## src/rtl/z0_stream_pkg.sv

```systemverilog
// Shared state type and default sizes for the z0 stream deserializer.
// Defining PARITY_CHECK_EN adds the PARITY state to the decoder.
package z0_stream_pkg;

   localparam int Z0_DATA_W_DEF     = 8;
   localparam int Z0_FIFO_DEPTH_DEF = 4;

`ifdef PARITY_CHECK_EN
   typedef enum logic [1:0] {
      ST_IDLE   = 2'd0,
      ST_DATA   = 2'd1,
      ST_PARITY = 2'd2,
      ST_STOP   = 2'd3
   } z0_state_e;
`else
   typedef enum logic [1:0] {
      ST_IDLE   = 2'd0,
      ST_DATA   = 2'd1,
      ST_STOP   = 2'd3
   } z0_state_e;
`endif

endpackage

```

## src/rtl/z0_byte_fifo.sv

```systemverilog
// First-word-fall-through payload FIFO; push while full is accepted only
// when a pop frees the head slot in the same cycle.
module z0_byte_fifo
   import z0_stream_pkg::*;
#(
   parameter int DATA_W     = Z0_DATA_W_DEF,
   parameter int FIFO_DEPTH = Z0_FIFO_DEPTH_DEF
) (
   input  logic                          clk,
   input  logic                          rst_n,
   input  logic                          push,
   input  logic [DATA_W-1:0]             push_data,
   input  logic                          pop,
   output logic [DATA_W-1:0]             head,
   output logic                          full,
   output logic                          empty,
   output logic [$clog2(FIFO_DEPTH):0]   count
);

   localparam int PTR_W = $clog2(FIFO_DEPTH);
   localparam int CNT_W = PTR_W + 1;

   logic [DATA_W-1:0] mem [FIFO_DEPTH];
   logic [PTR_W-1:0]  wr_ptr;
   logic [PTR_W-1:0]  rd_ptr;
   logic              do_push;
   logic              do_pop;

   assign full    = (count == CNT_W'(FIFO_DEPTH));
   assign empty   = (count == '0);
   assign do_pop  = pop & ~empty;
   assign do_push = push & (~full | do_pop);

   // Head is forced to zero when empty so the output never exposes stale entries.
   assign head = empty ? '0 : mem[rd_ptr];

   always_ff @(posedge clk) begin
      if (do_push) begin
         mem[wr_ptr] <= push_data;
      end
   end

   always_ff @(posedge clk or negedge rst_n) begin
      if (!rst_n) begin
         wr_ptr <= '0;
         rd_ptr <= '0;
         count  <= '0;
      end else begin
         if (do_push) begin
            wr_ptr <= wr_ptr + PTR_W'(1);
         end
         if (do_pop) begin
            rd_ptr <= rd_ptr + PTR_W'(1);
         end
         case ({do_push, do_pop})
            2'b10:   count <= count + CNT_W'(1);
            2'b01:   count <= count - CNT_W'(1);
            default: count <= count;
         endcase
      end
   end

endmodule

```

## src/rtl/z0_stream_deserializer.sv

```systemverilog
// Serial frame decoder (start, DATA_W bits LSB first, [parity], stop) feeding a
// payload FIFO. Optional even-parity check is enabled with PARITY_CHECK_EN.
module z0_stream_deserializer
   import z0_stream_pkg::*;
#(
   parameter int DATA_W     = Z0_DATA_W_DEF,
   parameter int FIFO_DEPTH = Z0_FIFO_DEPTH_DEF
) (
   input  logic                          my_clk,
   input  logic                          global_reset,
   input  logic                          z0_in,
   input  logic                          bit_valid,
   output logic [DATA_W-1:0]             out_data,
   output logic                          out_valid,
   input  logic                          out_ready,
   output logic [$clog2(FIFO_DEPTH):0]   fifo_count,
   output logic                          err_frame,
   output logic                          err_overflow
);

   localparam int CNT_W = $clog2(DATA_W);

   z0_state_e         state;
   logic [CNT_W-1:0]  bit_cnt;
   logic [DATA_W-1:0] shreg;
   logic              stop_smp;
   logic              frame_good;
   logic              frame_bad;
   logic              fifo_full;
   logic              fifo_empty;
   logic              fifo_pop;
   logic              frame_drop;

`ifdef PARITY_CHECK_EN
   logic              par_err;
`endif

   assign stop_smp = bit_valid & (state == ST_STOP);

`ifdef PARITY_CHECK_EN
   assign frame_good = stop_smp & z0_in & ~par_err;
   assign frame_bad  = stop_smp & (~z0_in | par_err);
`else
   assign frame_good = stop_smp & z0_in;
   assign frame_bad  = stop_smp & ~z0_in;
`endif

   assign out_valid  = ~fifo_empty;
   assign fifo_pop   = out_ready & ~fifo_empty;
   assign frame_drop = frame_good & fifo_full & ~fifo_pop;

   always_ff @(posedge my_clk or negedge global_reset) begin
      if (!global_reset) begin
         state        <= ST_IDLE;
         bit_cnt      <= '0;
         shreg        <= '0;
         err_frame    <= 1'b0;
         err_overflow <= 1'b0;
`ifdef PARITY_CHECK_EN
         par_err      <= 1'b0;
`endif
      end else begin
         err_frame    <= frame_bad;
         err_overflow <= frame_drop;
         if (bit_valid) begin
            case (state)
               ST_IDLE: begin
                  if (!z0_in) begin
                     state   <= ST_DATA;
                     bit_cnt <= '0;
                  end
               end
               ST_DATA: begin
                  shreg[bit_cnt] <= z0_in;
                  if (bit_cnt == CNT_W'(DATA_W - 1)) begin
                     bit_cnt <= '0;
`ifdef PARITY_CHECK_EN
                     state   <= ST_PARITY;
`else
                     state   <= ST_STOP;
`endif
                  end else begin
                     bit_cnt <= bit_cnt + CNT_W'(1);
                  end
               end
`ifdef PARITY_CHECK_EN
               // Even parity: data ones plus the parity bit must be even.
               ST_PARITY: begin
                  par_err <= (^shreg) ^ z0_in;
                  state   <= ST_STOP;
               end
`endif
               ST_STOP: begin
                  state <= ST_IDLE;
               end
               default: begin
                  state <= ST_IDLE;
               end
            endcase
         end
      end
   end

   z0_byte_fifo #(
      .DATA_W     (DATA_W),
      .FIFO_DEPTH (FIFO_DEPTH)
   ) u_fifo (
      .clk       (my_clk),
      .rst_n     (global_reset),
      .push      (frame_good),
      .push_data (shreg),
      .pop       (fifo_pop),
      .head      (out_data),
      .full      (fifo_full),
      .empty     (fifo_empty),
      .count     (fifo_count)
   );

endmodule

```

## config.mk

```make
export PLATFORM = asap7
export DESIGN_NAME = z0_stream_deserializer
export DESIGN_NICKNAME = d
export VERILOG_FILES = /design/src/rtl/z0_stream_pkg.sv /design/src/rtl/z0_byte_fifo.sv /design/src/rtl/z0_stream_deserializer.sv
export SDC_FILE = /design/constraint.sdc
export NUM_CORES = 1
export LEC_CHECK = 0
export BUFFER_PORTS_ARGS = -buffer_cell BUFx2_ASAP7_75t_R
export CAP_MARGIN = 30
export CORE_ASPECT_RATIO = 0.7
export CORE_UTILIZATION = 55
export CORNER = TC
export CTS_CLUSTER_SIZE = 25
export DETAILED_ROUTE_END_ITERATION = 16
export PLACE_DENSITY = 0.78
export SYNTH_ARGS = -nofsm -noshare
export SYNTH_HDL_FRONTEND = slang
export SYNTH_SLANG_ARGS = --single-unit
```

## constraint.sdc

```tcl
# times in ps, capacitances in fF
create_clock -name my_clk -period 228 [get_ports my_clk]
set_clock_uncertainty 5 [all_clocks]
set_input_delay 22.8 -clock my_clk [delete_from_list [all_inputs] [get_ports my_clk]]
set_output_delay 22.8 -clock my_clk [all_outputs]
set_load 0.5 [all_outputs]
```

==> results of run 1 <==
==> cell usage after synthesis <==
cell	number
OA21x2	14
INVx1	30
TIEHIx1	1
NAND2x1	25
AND2x2	5
INVx2	1
AND5x1	9
BUFx6f	8
OAI21x1	1
OR2x2	4
OR5x1	3
OA211x2	19
BUFx2	14
NAND3x1	3
DFFASRHQNx1	22
OA22x2	1
NOR2x1	4
INVx3	2
XNOR2x2	3
AND4x1	33
OR3x1	6
BUFx3	6
OR4x1	7
AO22x1	1
AND3x1	3
DFFHQNx1	32
AO21x1	6
AOI21x1	40
==> registers in the layout, summed over array words and instances, names as in the netlist <==
register and count:
u_fifo.rd_ptr 2, u_fifo.wr_ptr 2, u_fifo.mem 32, err_frame 1, state 2, err_overflow 1, bit_cnt 3, shreg 8
u_fifo.count 3
==> cells by family (layout without fill, tap and decap cells) <==
family | Yosys count | after routing | synth area share (%)
and+or+nand+nor | 102 | 102 | 24.1
AOI/OAI and AO/OA | 82 | 82 | 22.1
buffers and inverters | 61 | 125 | 10.1
DFF | 54 | 54 | 42.3
xor gates and xnor gates | 3 | 3 | 1.15
other | 1 | 22 | 0.105
==> path summary, 6_finish.rpt <==
kind,start,slack (ps),end
min,bit_valid,2,state[1]
min reg2reg,u_fifo.mem[3][0],47,u_fifo.mem[3][0]
max reg2reg,u_fifo.count[0],-30,u_fifo.count[1]
min in group asynchronous,global_reset,9,bit_cnt[2]
max in group asynchronous,global_reset,181,shreg[6]
max,u_fifo.rd_ptr[1],-63,out_data[0]
==> critical path, stage by stage, from the launching register on <==
cell         delay [ps]
DFFASRHQNx1          70
BUFx6f               27
BUFx6f               26
OA211x2              34
OA21x2               25
BUFx2                18
==> report_power, final <==
part	switching, mW	total (mW)	leakage, nW	internal (mW)
clock network	0.0924	0.127	0.631	0.0344
registers	0.102	0.523	10.7	0.421
logic	0.311	0.681	39.9	0.370
total	0.506	1.33	51.2	0.825
==> layout make-up <==
type,count,area (µm²)
Multi-Input combinational cell,187,21.4
Timing Repair Buffer,84,9.21
Inverter,33,1.63
Sequential cell,54,17.7
Tap cell,52,1.52
Tie cell,22,0.962
Fill cell,329,19.7
Clock buffer,6,0.481
Clock inverter,2,0.146
==> per-layer routing <==
| metal | up-vias | track usage, % | wire, µm |
|---|---|---|---|
| M2 | 1805 | 22.6 | 331 |
| M4 | 21 | 2.33 | 119 |
| M7 | - | 0 | 0 |
| M3 | 264 | 16.8 | 453 |
| M1 | 1223 | - | - |
| M6 | 0 | 0 | 0 |
| M5 | 0 | 1.38 | 13 |
==> timing repair <==
| item | in CTS | in global routing |
|---|---|---|
| hold buffers | 7 | 0 |
| gates cloned | 2 | 6 |
| gates resized for setup | 29 | 39 |
| endpoints found under the hold margin | 25 | 0 |
| pin swaps | 15 | 19 |
| setup buffers | 13 | 9 |
| setup endpoints to repair | 52 | 54 |
==> per-stage QoR <==
step | worst slack, ps | power, mW | instance area, µm²
global route | -73.8 | 1.37 | 53.1
global placement | -9.30 | 1.06 | 46.3
floorplan | -15.7 | 0.943 | 42.8
detailed placement | -10.9 | 1.06 | 46.3
finish | -63.3 | 1.33 | 53.1
CTS | -58.2 | 1.24 | 49.8
==> results.yml, run 1 <==
critical_path:
  setup.worst_path.start_class: "flip-flop"
  critPathMaxFanout: 16
  worstRegToRegCells: 6
  worstPathRequired_ps: 200
  worst_setup_path_end_kind: "output port"
  critical_path_arrival_ps: 263
  setup.worst_path.class: "flip-flop to output port"
logic_synthesis:
  post-synth-top-area-cell: "DFFHQNx1"
  synth.avg_cell_area_um2: 0.138
  syn-instance-count: 303
  yosys-top-cells-area: "DFFHQNx1 22%, DFFASRHQNx1 20%, AOI21x1 11%"
  post_synth_instance_area_um2: 41.7
  postSynthRegisterBits: 54
  area_share_of_the_leading_cell_type_in_the_synthesized_netlist_pct: 22.4
  synth.lib_cells_used.distinct: 28
  synth_warnings: 1
  synth_sequential_area_ratio_pct: 42.3
clocking:
  cts_tree: "built"
  clk_pin_slew_worst_paths_ps: 51
  clock_latency_ps: 61
  cts_root_buffer: "BUFx2"
  clock_tree.buffer_depth: 2
  cts_htree_levels: 2
  cts_buffers: 5
  cts_sinks: 54
cells_and_area:
  design.final.nets: 392
  insertedDiodeCount: 0
  post_layout_instance_count_excluding_filler_cells: 440
  layout.cells.most_common: "AOI21x1"
  final_core_utilization_pct: 72.9
  layout-drive-gt1-share_pct: 41.2
  area_growth_syn_to_layout_pct: 27.1
  most-common-layout-cells: "40 x AOI21x1, 32 x BUFx3, 32 x DFFHQNx1, 29 x AND4x1, 27 x BUFx2"
place:
  place_congestion: 0.539
  port_buffers: 18
  placedCellCount: 399
  place.detailed.hpwl_um: 562
routing:
  drt-pass1-iter-count: 3
  vias_per_cell: 7.53
  drc: 0
  routed_wire_length_per_instance_um: 2.09
  totalWireLength_um: 919
  drt-initial-drc-count: 102
  num_vias: 3313
  drt.antenna.violating_nets: 0
die:
  num_rows: 26
  die-area_um2: 115
  floorplan.die.width_um: 12.4
  top_level_ports: 19
  floorplan.core_area_um2: 72.8
  initial_core_util_pct: 57.3
  fp.dieH_um: 9.29
sta:
  grt_setup_unrepaired: "true"
  fin_crit_ps: 291
  crit_path_setup_slack_layout_ps: -63.3
  fmax_mhz: 3430
  slew_headroom_pct: 68.7
  worst_slew_pin_tran_ps: 100
  final_hold_viol_count: 0
  fin_hold_ws_ps: 1.99
  number_of_endpoints_failing_setup_at_the_final_stage: 56
  setup-tns-final_ps: -1095
  final_max_slew_viol_count: 0
  final.period_utilization_pct: 128
grt:
  grt_max_degree: 34
  grt_usage_pct: 8.85
  globalRouteOverflowTotal: 0
  via_count_of_the_first_global_routing_pass: 2840
  grt_first_pass_wirelength_mm: 1.34
job:
  maxCapViolations: 0
pwr:
  power.ir.vdd_worst_mv: 11.2
  power_density_nw_per_um2: 25100
  leakage_nw: 51.2
run_status:
  outcome: "complete, but fails checks"
  violations_in_the_final_reports: "setup timing"
min_path:
  hold_class: "input port to flip-flop"
  worst_hold_path_cells: 4
(Power assumes the default switching activity.)
==> run 2: changes to the inputs <==
--- a/config.mk
+++ b/config.mk
@@ -7,12 +7,14 @@
 export LEC_CHECK = 0
 export BUFFER_PORTS_ARGS = -buffer_cell BUFx2_ASAP7_75t_R
 export CAP_MARGIN = 30
+export CELL_PAD_IN_SITES_DETAIL_PLACEMENT = 2
+export CELL_PAD_IN_SITES_GLOBAL_PLACEMENT = 2
 export CORE_ASPECT_RATIO = 0.7
-export CORE_UTILIZATION = 55
+export CORE_UTILIZATION = 37
 export CORNER = TC
 export CTS_CLUSTER_SIZE = 25
 export DETAILED_ROUTE_END_ITERATION = 16
-export PLACE_DENSITY = 0.78
+export PLACE_DENSITY_LB_ADDON = 0.1
 export SYNTH_ARGS = -nofsm -noshare
 export SYNTH_HDL_FRONTEND = slang
 export SYNTH_SLANG_ARGS = --single-unit
==> results.yml, run 2 (same netlist as run 1, synthesis figures left out) <==
place:
  placed_cell_area_um2: 46.9
  place.detailed.hpwl_um: 658
  place_congestion: 0.532
  placedCellCount: 415
  port_buffers: 18
  place_worst_setup_slack_ps: -17.2
die:
  floorplan.die.width_um: 14.7
  initial_core_util_pct: 38.2
  die-area_um2: 160
  floorplan.core_area_um2: 109
  fp.dieH_um: 10.9
  num_rows: 32
  top_level_ports: 19
sta:
  fmax_mhz: 3480
  grt_setup_unrepaired: "true"
  worst_slew_pin_tran_ps: 107
  number_of_endpoints_failing_setup_at_the_final_stage: 44
  fin_crit_ps: 287
  slew_headroom_pct: 66.5
  final_max_slew_viol_count: 0
  final_hold_viol_count: 0
  crit_path_setup_slack_layout_ps: -59.2
  final.period_utilization_pct: 126
critical_path:
  worst_setup_path_end_kind: "output port"
  critPathMaxFanout: 8
  ff2ff_setup_slack_ps: -19
  worstReg2RegEnd: "u_fifo.count[1]"
  critical_path_arrival_ps: 259
  setup.worst_path.class: "flip-flop to output port"
  critical_path.slowest_cell: "DFFASRHQNx1"
  cp_top_family: "buffers and inverters"
  critPathMaxStageDelay_ps: 63
  worstPathBufferInverterCount: 3
  critical_path.cell_chain: "BUFx6f, BUFx12f, NAND2x1, OA211x2, OA21x2, BUFx2"
  setup.worst_path.start_class: "flip-flop"
  worstRegToRegCells: 6
  worstPathRequired_ps: 200
  reg2reg_from: "u_fifo.count[0]"
routing:
  vias_per_cell: 7.18
  drt-pass1-iter-count: 4
  num_vias: 3204
  drt.antenna.violating_nets: 0
  drt-initial-drc-count: 59
  totalWireLength_um: 992
  drc: 0
  routed_wire_length_per_instance_um: 2.22
min_path:
  hold_path_end: "state[1]"
  worst_hold_path_cells: 4
  min_from: "bit_valid"
  hold_class: "input port to flip-flop"
grt:
  via_count_of_the_first_global_routing_pass: 3038
  globalRouteOverflowTotal: 0
  grt_first_pass_wirelength_mm: 1.57
  grt_max_degree: 33
  grt_usage_pct: 7.72
cells_and_area:
  largest_registers: "u_fifo.mem (32), shreg (8)"
  design.final.nets: 387
  final_core_utilization_pct: 47.5
  fillCellCount: 709
  most-common-layout-cells: "42 x BUFx3, 40 x AOI21x1, 32 x DFFHQNx1, 30 x AND4x1, 29 x INVx1"
  top_register: "u_fifo.mem"
  area_growth_syn_to_layout_pct: 24.3
  post_layout_instance_count_excluding_filler_cells: 446
  layout.cells.most_common: "BUFx3"
  insertedDiodeCount: 0
  layout-drive-gt1-share_pct: 38.5
  finalInstanceArea_um2: 51.9
  largest_reg_flops: 32
clocking:
  clock_tree.buffer_depth: 2
  cts_htree_levels: 2
  cts_buffers: 5
  clk_pin_slew_worst_paths_ps: 30
  cts_root_buffer: "BUFx4"
  cts_sinks: 54
  clock_latency_ps: 60
  cts_tree: "built"
run_status:
  outcome: "complete, but fails checks"
  violations_in_the_final_reports: "setup timing"
pwr:
  finalPower_mw: 1.38
  power_density_nw_per_um2: 26500
  power.ir.vdd_worst_mv: 4.92
  leakage_nw: 49.7
job:
  maxCapViolations: 0
run 2: cell count changes in the layout (fill, tap and decap cells not counted), moves of 3 or more:
cell,delta
BUFx6f,-6
NAND2x1,-5
BUFx2,-12
INVx1,+3
BUFx4,+5
BUFx3,+10
AND5x1,+8
NAND2x2,+5
AND5x2,-8
run 2: metal layers:
metal / share of wire (%) / track usage (%) / vias to the layer above / wire (µm)
M7: 0 / 0 / - / 0
M6: 0 / 0 / 0 / 0
M5: 1.3 / 1.29 / 0 / 13
M4: 5.1 / 2.01 / 16 / 51
M3: 46 / 14.4 / 105 / 457
M2: 47 / 20.0 / 1871 / 469
M1: - / - / 1212 / -
run 2: stage by stage:
step	setup TNS [ps]	hold slack (ps)
floorplan	-514	-3.36
global placement	-439	37.4
detailed placement	-506	37.0
CTS	-952	5.98
global route	-1232	5.48
finish	-932	7.21
run 2: worst min-delay path, delay by kind of cell:
| kind | cells | cell delay, ps |
|---|---|---|
| AOI/OAI and AO/OA | 1 | 10 |
| buffers and inverters | 3 | 58 |
run 2: cell type report:
cell class | count | area (µm²) | area share, %
clock inverters | 1 | 0.0437 | 0.0843
repair buffers | 79 | 8.33 | 16.0
tie cells | 22 | 0.962 | 1.85
multi-input cells | 187 | 20.5 | 39.4
inverters | 33 | 1.60 | 3.09
flip-flops and latches | 54 | 17.7 | 34.1
well taps | 64 | 1.87 | 3.60
clock buffers | 6 | 0.948 | 1.83
run 2: what timing repair did:
action / 4_1_cts / 5_1_grt
setup buffers: 8 / 10
endpoints found under the hold margin: 28 / 0
pin swaps: 23 / 20
setup endpoints to repair: 49 / 54
gates cloned: 3 / 0
resized for setup: 34 / 17
hold buffers: 7 / 0
run 2: worst max path at each step:
| stage | to | startpoint | slack (ps) | depth (start not counted) |
|---|---|---|---|---|
| after CTS | out_data[6] | u_fifo.rd_ptr[1] | -58 | 6 |
| after floorplan | u_fifo.mem[1][3] | state[1] | -16 | 5 |
| after global routing | out_data[0] | u_fifo.rd_ptr[1] | -66 | 6 |
| after detailed placement | u_fifo.mem[0][7] | state[1] | -17 | 5 |
| final | out_data[6] | u_fifo.rd_ptr[1] | -59 | 6 |
| after global placement | u_fifo.count[1] | u_fifo.count[0] | -15 | 5 |
run 2: power breakdown:
part           internal (mW)  switching [mW]  total (mW)
clock network         0.0846          0.0904       0.175
logic                  0.368           0.315       0.683
registers              0.422          0.0968       0.519
==> run 3: changes to the inputs <==
--- a/config.mk
+++ b/config.mk
@@ -5,16 +5,18 @@
 export SDC_FILE = /design/constraint.sdc
 export NUM_CORES = 1
 export LEC_CHECK = 0
+export ABC_CLOCK_PERIOD_IN_PS = 373
 export BUFFER_PORTS_ARGS = -buffer_cell BUFx2_ASAP7_75t_R
 export CAP_MARGIN = 30
 export CELL_PAD_IN_SITES_DETAIL_PLACEMENT = 2
 export CELL_PAD_IN_SITES_GLOBAL_PLACEMENT = 2
 export CORE_ASPECT_RATIO = 0.7
-export CORE_UTILIZATION = 37
+export CORE_UTILIZATION = 44
 export CORNER = TC
 export CTS_CLUSTER_SIZE = 25
 export DETAILED_ROUTE_END_ITERATION = 16
 export PLACE_DENSITY_LB_ADDON = 0.1
+export SLEW_MARGIN = 10
 export SYNTH_ARGS = -nofsm -noshare
 export SYNTH_HDL_FRONTEND = slang
 export SYNTH_SLANG_ARGS = --single-unit
==> constraint.sdc (replaced) <==
# times in ps, capacitances in fF
create_clock -name my_clk -period 373 [get_ports my_clk]
set_clock_uncertainty 5 [all_clocks]
set_input_delay 37.3 -clock my_clk [delete_from_list [all_inputs] [get_ports my_clk]]
set_output_delay 37.3 -clock my_clk [all_outputs]
set_load 0.5 [all_outputs]
==> results.yml, run 3 (same netlist as run 1, synthesis figures left out) <==
routing:
  vias_per_cell: 7.20
  num_vias: 2802
  routed_wire_length_per_instance_um: 2.11
  drt-pass1-iter-count: 4
  drt.antenna.violating_nets: 0
  drt-initial-drc-count: 52
  totalWireLength_um: 822
  drc: 0
clocking:
  post_cts.repair.setup_buffers: 0
  clk_pin_slew_worst_paths_ps: 30
  clock_latency_ps: 60
  clock_tree.buffer_depth: 2
  cts_buffers: 5
  post_cts_resize_count: 0
  cts_root_buffer: "BUFx4"
  cts_sinks: 54
  cts_tree: "built"
  cts_htree_levels: 2
  cts_hold_buffers: 5
cells_and_area:
  design.final.nets: 335
  finalInstanceArea_um2: 44.4
  fillCellCount: 609
  top_register: "u_fifo.mem"
  most-common-layout-cells: "40 x AOI21x1, 33 x AND4x1, 32 x DFFHQNx1, 30 x INVx1, 25 x NAND2x1"
  layout.cells.most_common: "AOI21x1"
  largest_reg_flops: 32
  layout-drive-gt1-share_pct: 25.4
  insertedDiodeCount: 0
  area_growth_syn_to_layout_pct: 6.50
  largest_registers: "u_fifo.mem (32), shreg (8)"
grt:
  via_count_of_the_first_global_routing_pass: 2726
  grt_first_pass_wirelength_mm: 1.36
  grt_usage_pct: 7.85
  grt_max_degree: 39
  globalRouteOverflowTotal: 0
pwr:
  leakage_nw: 34.8
  power.ir.vdd_worst_mv: 2.58
  power_density_nw_per_um2: 15500
  finalPower_mw: 0.691
place:
  place.detailed.hpwl_um: 596
  placed_cell_area_um2: 43.3
  port_buffers: 18
  place_congestion: 0.517
die:
  num_rows: 29
  initial_core_util_pct: 45.9
  floorplan.core_area_um2: 90.9
  fp.dieH_um: 10.1
  floorplan.die.width_um: 13.6
  top_level_ports: 19
  die-area_um2: 138
critical_path:
  critical_path.slowest_cell: "DFFASRHQNx1"
  worstPathRequired_ps: 331
  critical_path.cell_chain: "BUFx3, NAND2x1, OA211x2, OA21x2, BUFx2"
  critPathMaxStageDelay_ps: 59
  critPathMaxFanout: 33
  cp_top_family: "buffers and inverters"
  worstPathBufferInverterCount: 2
  setup.worst_path.class: "flip-flop to output port"
  critical_path_arrival_ps: 281
  setup.worst_path.start_class: "flip-flop"
  worst_setup_path_end_kind: "output port"
sta:
  grt_setup_unrepaired: "false"
  final_hold_viol_count: 0
  final_max_slew_viol_count: 0
  slew_headroom_pct: 66.4
  setup-tns-final_ps: 0
  worst_slew_pin_tran_ps: 108
  fin_crit_ps: 323
  final.period_utilization_pct: 86.6
  fmax_mhz: 3100
  number_of_endpoints_failing_setup_at_the_final_stage: 0
run_status:
  outcome: "finished, final reports clean"
min_path:
  hold_class: "input port to async pin"
job:
  maxCapViolations: 0
[run 3: area by class of cell]
| class | instances | area (µm²) | area share [%] |
|---|---|---|---|
| tap | 58 | 1.69 | 3.81 |
| timing repair buffer | 27 | 2.08 | 4.69 |
| tie | 22 | 0.962 | 2.17 |
| clock buffer | 6 | 0.583 | 1.31 |
| inverter | 33 | 1.52 | 3.41 |
| sequential | 54 | 17.7 | 39.8 |
| multi-input combinational | 187 | 19.8 | 44.5 |
| clock inverter | 2 | 0.146 | 0.328 |
[run 3: worst min-delay path, stage by stage]
cell	delay, ps
BUFx2	13
BUFx2	16
BUFx2	32
[run 3: path summary, 6_finish.rpt]
path / from / slack (ps) / depth (start not counted) / to
min in group my_clk: z0_in / 6 / 2 / shreg[0]
setup / recovery: u_fifo.rd_ptr[1] / 50 / 5 / out_data[6]
max in group asynchronous: global_reset / 295 / 4 / shreg[7]
setup reg to reg: state[1] / 78 / 5 / u_fifo.count[0]
hold / removal: global_reset / 0.9 / 3 / u_fifo.wr_ptr[1]
hold reg to reg: u_fifo.mem[3][1] / 47 / 1 / u_fifo.mem[3][1]
[run 3: metal layers]
metal	routed length [µm]	track usage (%)
M2	369	18.4
M3	398	15.5
M4	39	2.15
M5	14	2.16
M6	0	0
M7	0	0
[run 3: stage by stage]
| stage | hold slack (ps) | std cells | utilization (%) | worst slack, ps |
|---|---|---|---|---|
| 6_report | 0.930 | 389 | 48.9 | 50.1 |
| 5_1_grt | 1.31 | 389 | 48.9 | 38.2 |
| 4_1_cts | 1.06 | 389 | 48.9 | 49.3 |
| 3_5_place_dp | 48.5 | 376 | 47.7 | 85.9 |
| 3_3_place_gp | 47.6 | 376 | 47.7 | 88.1 |
| 2_1_floorplan | 11.1 | 324 | - | 129 |
[run 3: power by group]
group / total (mW) / switching, mW / internal [mW]
Combinational: 0.269 / 0.135 / 0.135
Clock: 0.0850 / 0.0556 / 0.0294
Sequential: 0.336 / 0.0786 / 0.258
